===== src/rtl/macc_pkg.sv =====
// Shared types and arithmetic helpers for the pipelined signed multiply-accumulate unit.
// Helpers work on a fixed wide signed type so one definition serves every accumulator width.
package macc_pkg;

  localparam int MAXW = 128;

  typedef logic signed [MAXW-1:0] wide_t;

  typedef struct packed {
    logic valid;
    logic first;
    logic sub;
  } stage_t;

  typedef struct packed {
    wide_t sum;
    logic  ovf;
  } add_t;

  // Largest value representable in a w-bit two's complement accumulator.
  function automatic wide_t acc_max(input int w);
    wide_t r;
    r = '1;
    r = r >> (MAXW - w + 1);
    return r;
  endfunction

  function automatic wide_t acc_min(input int w);
    return ~acc_max(w);
  endfunction

  // Add at full width; the flag reports whether the sum leaves the w-bit range.
  function automatic add_t sat_add(input wide_t x, input wide_t y, input int w);
    add_t  r;
    wide_t s;
    s     = x + y;
    r.sum = s;
    r.ovf = (s > acc_max(w)) || (s < acc_min(w));
    return r;
  endfunction

endpackage


===== src/rtl/macc_sat_add.sv =====
// Accumulator update: SIZEOUT+1 wide add with overflow detection and
// clamp-or-wrap result selection.
module macc_sat_add
  import macc_pkg::*;
#(
  parameter int SIZEOUT  = 40,
  parameter bit SATURATE = 1'b1
) (
  input  logic signed [SIZEOUT-1:0] acc_i,
  input  logic                      clr_i,
  input  logic signed [SIZEOUT:0]   p_i,
  output logic signed [SIZEOUT-1:0] res_o,
  output logic                      ovf_o
);

  generate
    if (SIZEOUT + 1 > MAXW) begin : g_too_wide
      $error("macc_sat_add: SIZEOUT exceeds helper width");
    end
  endgenerate

  wide_t acc_w;
  wide_t p_w;
  wide_t clamp_w;
  wide_t sum_w;
  add_t  r;

  always_comb begin
    acc_w   = clr_i ? '0 : {{(MAXW-SIZEOUT){acc_i[SIZEOUT-1]}}, acc_i};
    p_w     = {{(MAXW-SIZEOUT-1){p_i[SIZEOUT]}}, p_i};
    r       = sat_add(acc_w, p_w, SIZEOUT);
    sum_w   = r.sum;
    ovf_o   = r.ovf;
    // An overflowing sum is never zero, so its sign alone picks the rail.
    clamp_w = sum_w[MAXW-1] ? acc_min(SIZEOUT) : acc_max(SIZEOUT);
    if (r.ovf && SATURATE) begin
      res_o = clamp_w[SIZEOUT-1:0];
    end else begin
      res_o = sum_w[SIZEOUT-1:0];
    end
  end

endmodule


===== src/rtl/macc_pipe.sv =====
// Fully pipelined signed multiply-accumulate: A/B register, M register, P register,
// with per-sample subtract, in-band load, sticky overflow and a saturating run counter.
module macc_pipe
  import macc_pkg::*;
#(
  parameter int SIZEIN   = 16,
  parameter int SIZEOUT  = 40,
  parameter bit SATURATE = 1'b1,
  parameter int CNTW     = 16
) (
  input  logic                      clk,
  input  logic                      rst_n,
  input  logic                      ce,
  input  logic                      in_valid,
  input  logic                      first,
  input  logic                      sub,
  input  logic signed [SIZEIN-1:0]  a,
  input  logic signed [SIZEIN-1:0]  b,
  output logic                      out_valid,
  output logic signed [SIZEOUT-1:0] accum_out,
  output logic                      overflow,
  output logic [CNTW-1:0]           count
);

  generate
    if (SIZEOUT < 2*SIZEIN + 1) begin : g_bad_width
      $error("macc_pipe: SIZEOUT must be at least 2*SIZEIN+1");
    end
  endgenerate

  localparam logic [CNTW-1:0] CNT_ONE = CNTW'(1);

  // Stage 1: operand and control capture
  logic signed [SIZEIN-1:0]  a_q, a_d;
  logic signed [SIZEIN-1:0]  b_q, b_d;
  stage_t                    s1_q, s1_d;

  // Stage 2: signed product, already negated for subtract
  logic signed [SIZEOUT:0]   p_q, p_d;
  stage_t                    s2_q, s2_d;

  // Stage 3: accumulator and run status
  logic signed [SIZEOUT-1:0] acc_q, acc_d;
  logic                      ovf_q, ovf_d;
  logic [CNTW-1:0]           cnt_q, cnt_d;
  logic                      ovld_q, ovld_d;

  logic signed [2*SIZEIN-1:0] a_ext;
  logic signed [2*SIZEIN-1:0] b_ext;
  logic signed [2*SIZEIN-1:0] prod;
  logic signed [SIZEOUT:0]    p_ext;
  logic signed [SIZEOUT-1:0]  sum_res;
  logic                       sum_ovf;

  macc_sat_add #(
    .SIZEOUT  (SIZEOUT),
    .SATURATE (SATURATE)
  ) u_sat_add (
    .acc_i (acc_q),
    .clr_i (s2_q.first),
    .p_i   (p_q),
    .res_o (sum_res),
    .ovf_o (sum_ovf)
  );

  always_comb begin
    a_d  = a;
    b_d  = b;
    s1_d = '{valid: in_valid, first: first, sub: sub};

    a_ext = {{SIZEIN{a_q[SIZEIN-1]}}, a_q};
    b_ext = {{SIZEIN{b_q[SIZEIN-1]}}, b_q};
    prod  = a_ext * b_ext;
    p_ext = {{(SIZEOUT+1-2*SIZEIN){prod[2*SIZEIN-1]}}, prod};
    p_d   = s1_q.sub ? -p_ext : p_ext;
    s2_d  = s1_q;

    acc_d  = acc_q;
    ovf_d  = ovf_q;
    cnt_d  = cnt_q;
    ovld_d = s2_q.valid;
    if (s2_q.valid) begin
      acc_d = sum_res;
      // A load starts a new run, so it discards the previous sticky flag.
      ovf_d = (!s2_q.first && ovf_q) || sum_ovf;
      if (s2_q.first) begin
        cnt_d = CNT_ONE;
      end else if (!(&cnt_q)) begin
        cnt_d = cnt_q + CNT_ONE;
      end
    end
  end

  always_ff @(posedge clk or negedge rst_n) begin
    if (!rst_n) begin
      a_q    <= '0;
      b_q    <= '0;
      s1_q   <= '0;
      p_q    <= '0;
      s2_q   <= '0;
      acc_q  <= '0;
      ovf_q  <= 1'b0;
      cnt_q  <= '0;
      ovld_q <= 1'b0;
    end else if (ce) begin
      a_q    <= a_d;
      b_q    <= b_d;
      s1_q   <= s1_d;
      p_q    <= p_d;
      s2_q   <= s2_d;
      acc_q  <= acc_d;
      ovf_q  <= ovf_d;
      cnt_q  <= cnt_d;
      ovld_q <= ovld_d;
    end
  end

  assign out_valid = ovld_q;
  assign accum_out = acc_q;
  assign overflow  = ovf_q;
  assign count     = cnt_q;

endmodule


===== config.mk =====
export PLATFORM = asap7
export DESIGN_NAME = macc_pipe
export DESIGN_NICKNAME = d
export VERILOG_FILES = /design/src/rtl/macc_pkg.sv /design/src/rtl/macc_sat_add.sv /design/src/rtl/macc_pipe.sv
export SDC_FILE = /design/constraint.sdc
export NUM_CORES = 1
export LEC_CHECK = 0
export ABC_AREA = 1
export BUFFER_PORTS_ARGS = -buffer_cell BUFx2_ASAP7_75t_R
export CAP_MARGIN = 10
export CORE_ASPECT_RATIO = 1.2
export CORE_MARGIN = 1.2
export CORE_UTILIZATION = 45
export CORNER = TC
export CTS_CLUSTER_DIAMETER = 10
export DETAILED_ROUTE_END_ITERATION = 10
export PLACE_DENSITY_LB_ADDON = 0.15
export SYNTH_ARGS = -nofsm -noshare
export SYNTH_HDL_FRONTEND = slang
export SYNTH_SLANG_ARGS = --single-unit

===== constraint.sdc =====
# times in ps, capacitances in fF
create_clock -name clk -period 1020 [get_ports clk]
set_input_delay 153 -clock clk [delete_from_list [all_inputs] [get_ports clk]]
set_output_delay 153 -clock clk [all_outputs]
set_load 0.5 [all_outputs]

==> impl_results.html <==
<table>
<tr><th>Metric</th><th>Value</th></tr>
<tr><th colspan="2">Run status</th></tr>
<tr><td>Run status</td><td>finished, final reports clean</td></tr>
<tr><th colspan="2">Cells and area</th></tr>
<tr><td>Final core occ</td><td>49.0%</td></tr>
<tr><td>Antenna Diode Count</td><td>0</td></tr>
<tr><td>Count of nets after finishing</td><td>2,967</td></tr>
<tr><td>Area added between synthesis and finish</td><td>7.86%</td></tr>
<tr><td>Post-Layout Inst Area</td><td>about 310 um2</td></tr>
<tr><td>Number of filler instances in the final layout</td><td>3,440</td></tr>
<tr><td>Layout cell share with drive strength beyond 1</td><td>23.6%</td></tr>
<tr><th colspan="2">Logic synthesis</th></tr>
<tr><td>Area fraction of the dominant cell type after synthesis</td><td>between 10% and 20%</td></tr>
<tr><td>Main area contributors after synthesis</td><td>DFFASRHQNx1_ASAP7_75t_R (18%), FAx1_ASAP7_75t_R (17%), NOR2x1_ASAP7_75t_R (14%)</td></tr>
<tr><td>Share of synthesized area occupied by flip-flops and latches</td><td>17.5%</td></tr>
<tr><td>Async S/R FF share, synth</td><td>between 90% and 100%</td></tr>
<tr><td>Warnings from Yosys</td><td>1</td></tr>
<tr><td>Post-synth top flop</td><td>DFFASRHQNx1_ASAP7_75t_R</td></tr>
<tr><td>Largest area contributor in the synthesized netlist</td><td>DFFASRHQNx1_ASAP7_75t_R</td></tr>
<tr><td>Number of instances in the synthesized netlist</td><td>between 2,000 and 3,000</td></tr>
<tr><td>Post-synthesis cell type count</td><td>between 40 and 50</td></tr>
<tr><td>Mean instance size in the synthesized netlist</td><td>between 0.1 and 0.15 um2</td></tr>
<tr><td>Netlist area before placement</td><td>roughly 280 um2</td></tr>
<tr><td>FF+latch count, synth</td><td>between 100 and 150</td></tr>
<tr><th colspan="2">STA</th></tr>
<tr><td>Relative max-transition margin</td><td>a little under two fifths</td></tr>
<tr><td>Final Hold Fails</td><td>0</td></tr>
<tr><td>Total count of max-transition violations in the final report</td><td>0</td></tr>
<tr><td>Worst setup skew after layout</td><td>roughly 13 ps</td></tr>
<tr><td>Total Neg Setup Slack</td><td>0 ps</td></tr>
<tr><td># setup viols final</td><td>0</td></tr>
<tr><td>Tmin final</td><td>about 1000 ps</td></tr>
<tr><td>Achievable Freq</td><td>1030 MHz</td></tr>
<tr><td>Worst slew pin tran</td><td>between 200 and 250 ps</td></tr>
<tr><td>RSZ-0062 raised after global routing</td><td>no</td></tr>
<tr><td>Portion of the clock cycle consumed by the worst path in the final layout</td><td>between 90% and 100%</td></tr>
<tr><th colspan="2">Routing</th></tr>
<tr><td>Via density per instance</td><td>6.38</td></tr>
<tr><td>DRC violations left</td><td>0</td></tr>
<tr><td>Number of design-rule violations left by the first detailed-router iteration</td><td>just over 400</td></tr>
<tr><td>Remaining number of nets flagged by the antenna check after routing</td><td>0</td></tr>
<tr><td>Routed length per placed instance</td><td>between 1.5 and 2 um</td></tr>
<tr><td>Total vias in the final route</td><td>between 15,000 and 20,000</td></tr>
<tr><td>Number of detailed-routing iterations run before antenna repair</td><td>4</td></tr>
<tr><td>WL final</td><td>5.44 mm</td></tr>
<tr><th colspan="2">Worst hold path</th></tr>
<tr><td>HP Class</td><td>flip-flop to flip-flop</td></tr>
<tr><td>Launch instance of the worst min-delay path</td><td>count[12]</td></tr>
<tr><th colspan="2">Place</th></tr>
<tr><td>IO buf count</td><td>95</td></tr>
<tr><td>HPWL after detailed placement</td><td>4.62 mm</td></tr>
<tr><td>Gpl congestion</td><td>0.569</td></tr>
<tr><td>Area after DPL</td><td>about 300 um2</td></tr>
<tr><th colspan="2">Die</th></tr>
<tr><td>Height of the chip</td><td>about 30 um</td></tr>
<tr><td>Die width</td><td>roughly 25 um</td></tr>
<tr><td>Ports placed on the boundary</td><td>between 90 and 100</td></tr>
<tr><td>Die Footprint</td><td>756 um2</td></tr>
<tr><td>Floorplan row count</td><td>101</td></tr>
<tr><td>Area of the core</td><td>623 um2</td></tr>
<tr><td>Initial standard-cell utilization of the core</td><td>between 40% and 50%</td></tr>
<tr><th colspan="2">Clocking</th></tr>
<tr><td>CTS resizes</td><td>0</td></tr>
<tr><td>CTS tree</td><td>done</td></tr>
<tr><td>Clock sinks</td><td>between 100 and 150</td></tr>
<tr><td>Bufs on Longest Clock Path</td><td>2</td></tr>
<tr><td>Clock root buffer</td><td>BUFx8_ASAP7_75t_R</td></tr>
<tr><td>Clk Latency, worst-skew pair</td><td>slightly below 90 ps</td></tr>
<tr><td>TritonCTS Buffers</td><td>17</td></tr>
<tr><td>Clock transition at the registers of the reported paths</td><td>approximately 15 ps</td></tr>
<tr><td>Htree depth</td><td>4</td></tr>
<tr><th colspan="2">Setup path</th></tr>
<tr><td>Launching point of the worst reg2reg path</td><td>b_q[2]</td></tr>
<tr><td>Startpoint of the worst setup timing path</td><td>b_q[2]</td></tr>
<tr><td>Worst Setup Start Kind</td><td>flip-flop</td></tr>
<tr><td>Longest individual stage delay on the worst path</td><td>between 90 and 100 ps</td></tr>
<tr><td>Critical Path Slowest Stage Cell</td><td>DFFASRHQNx1_ASAP7_75t_R</td></tr>
<tr><td>Critical path buffers and inverters</td><td>7</td></tr>
<tr><td>Largest delay contributor family on the critical path</td><td>adder cells</td></tr>
<tr><td>Arrival time worst endpoint</td><td>around 1000 ps</td></tr>
<tr><td>Worst Path Required</td><td>1078 ps</td></tr>
<tr><td>Crit. End Element</td><td>flip-flop</td></tr>
<tr><td>Worst Path Max Fanout</td><td>10</td></tr>
<tr><td>Category of the most critical setup path</td><td>flip-flop to flip-flop</td></tr>
<tr><th colspan="2">Global routing</th></tr>
<tr><td>Global-route wire length before repair</td><td>~9.1 mm</td></tr>
<tr><td>Number of global-route vias before repair</td><td>between 15,000 and 20,000</td></tr>
<tr><td>Tot GR Track Use</td><td>a little under a tenth</td></tr>
<tr><td>Global route overflow</td><td>0</td></tr>
<tr><td>Pin count of the biggest net entering global routing</td><td>between 80 and 90</td></tr>
<tr><th colspan="2">Run</th></tr>
<tr><td>Max-Cap Viols</td><td>0</td></tr>
</table>
==> cells in the mapped netlist, types with 5 or more instances <==
master	n
FAx1_ASAP7_75t_R	233
AOI21x1_ASAP7_75t_R	104
OAI21x1_ASAP7_75t_R	32
XOR2x2_ASAP7_75t_R	167
BUFx6f_ASAP7_75t_R	13
OA21x2_ASAP7_75t_R	43
AND2x2_ASAP7_75t_R	172
NOR2x1_ASAP7_75t_R	444
XNOR2x2_ASAP7_75t_R	22
OA211x2_ASAP7_75t_R	7
OR3x1_ASAP7_75t_R	13
BUFx4f_ASAP7_75t_R	5
OR2x2_ASAP7_75t_R	7
BUFx3_ASAP7_75t_R	8
NOR2x2_ASAP7_75t_R	6
AND3x1_ASAP7_75t_R	59
INVx1_ASAP7_75t_R	568
AO21x1_ASAP7_75t_R	212
DFFASRHQNx1_ASAP7_75t_R	131
AO221x1_ASAP7_75t_R	10
NAND2x1_ASAP7_75t_R	104
BUFx2_ASAP7_75t_R	82
MAJx2_ASAP7_75t_R	5
NOR3x2_ASAP7_75t_R	5
==> layer usage <==
layer	vias up	wire (um)	track usage (%)
M7	-	0	0
M6	0	0	0
M5	0	97	1.69
M4	70	294	1.47
M3	685	2970	20.4
M2	10640	2080	20.4
M1	7181	-	-
==> cell type report <==
class                   count  area, um2  area share, %
clock buffers              18       5.48           1.79
clock inverters            14       2.30          0.754
inverters                 574       25.2           8.26
multi-input cells        1686        199           65.0
flip-flops and latches    131       49.7           16.3
well taps                 202       5.89           1.93
tie cells                 131       5.73           1.88
repair buffers            155       12.6           4.12
==> worst paths after layout <==
path	endpoint	slack [ps]	cells after the start
worst max-delay path	p_q[34]	48	29
worst min-delay path	count[12]	57	1
worst max register to register	p_q[34]	48	29
worst min register to register	count[12]	57	1
max in group asynchronous	a_q[0]	728	2
min in group asynchronous	accum_out[35]	101	1
==> registers in the layout (all words and copies together) (netlist names) <==
signal     flops
out_valid      1
accum_out     40
overflow       1
ovld_d         1
count         16
b_q           16
s2_q           1
p_q           36
a_q           16
s1_q           3
==> cells in the final DEF (no fill, tap or decap), types with 5 or more instances in the layout <==
| cell | n |
|---|---|
| AND2x2_ASAP7_75t_R | 172 |
| AND3x1_ASAP7_75t_R | 59 |
| AO21x1_ASAP7_75t_R | 212 |
| AO221x1_ASAP7_75t_R | 10 |
| AOI21x1_ASAP7_75t_R | 104 |
| BUFx16f_ASAP7_75t_R | 16 |
| BUFx2_ASAP7_75t_R | 93 |
| BUFx3_ASAP7_75t_R | 54 |
| BUFx6f_ASAP7_75t_R | 6 |
| DFFASRHQNx1_ASAP7_75t_R | 131 |
| FAx1_ASAP7_75t_R | 233 |
| INVx1_ASAP7_75t_R | 568 |
| MAJx2_ASAP7_75t_R | 5 |
| NAND2x1_ASAP7_75t_R | 104 |
| NOR2x1_ASAP7_75t_R | 444 |
| NOR2x2_ASAP7_75t_R | 6 |
| NOR3x2_ASAP7_75t_R | 5 |
| OA211x2_ASAP7_75t_R | 7 |
| OA21x2_ASAP7_75t_R | 43 |
| OAI21x1_ASAP7_75t_R | 32 |
| OR2x2_ASAP7_75t_R | 7 |
| OR3x1_ASAP7_75t_R | 13 |
| TIEHIx1_ASAP7_75t_R | 131 |
| XNOR2x2_ASAP7_75t_R | 22 |
| XOR2x2_ASAP7_75t_R | 167 |
==> what timing repair did <==
item / CTS / global route
setup endpoints to repair: 0 / 9
hold buffers: 0 / 0
setup buffers: 0 / 2
==> per-stage QoR <==
step	hold WS [ps]	cells	worst slack, ps
3_5_place_dp	57.9	2877	28.1
2_1_floorplan	56.0	2632	101
5_1_grt	59.0	2911	1.98
6_report	57.3	2911	48.4
4_1_cts	57.5	2909	29.4
3_3_place_gp	57.3	2877	49.6
==> kinds of logic (layout without fill, tap and decap cells) <==
| family | after synthesis | in the layout | synth area share (%) |
|---|---|---|---|
| xor+xnor | 197 | 197 | 11.2 |
| simple gates | 825 | 825 | 26.5 |
| other cells | 1 | 131 | 0.0154 |
| fa+ha+maj | 238 | 238 | 17.0 |
| buf+inv | 684 | 761 | 12.3 |
| flops | 131 | 131 | 17.5 |
| compound gates | 426 | 426 | 15.4 |
Power is not shown: default switching activity piles up to over one toggle a cycle in this logic, so the estimate is an artifact.
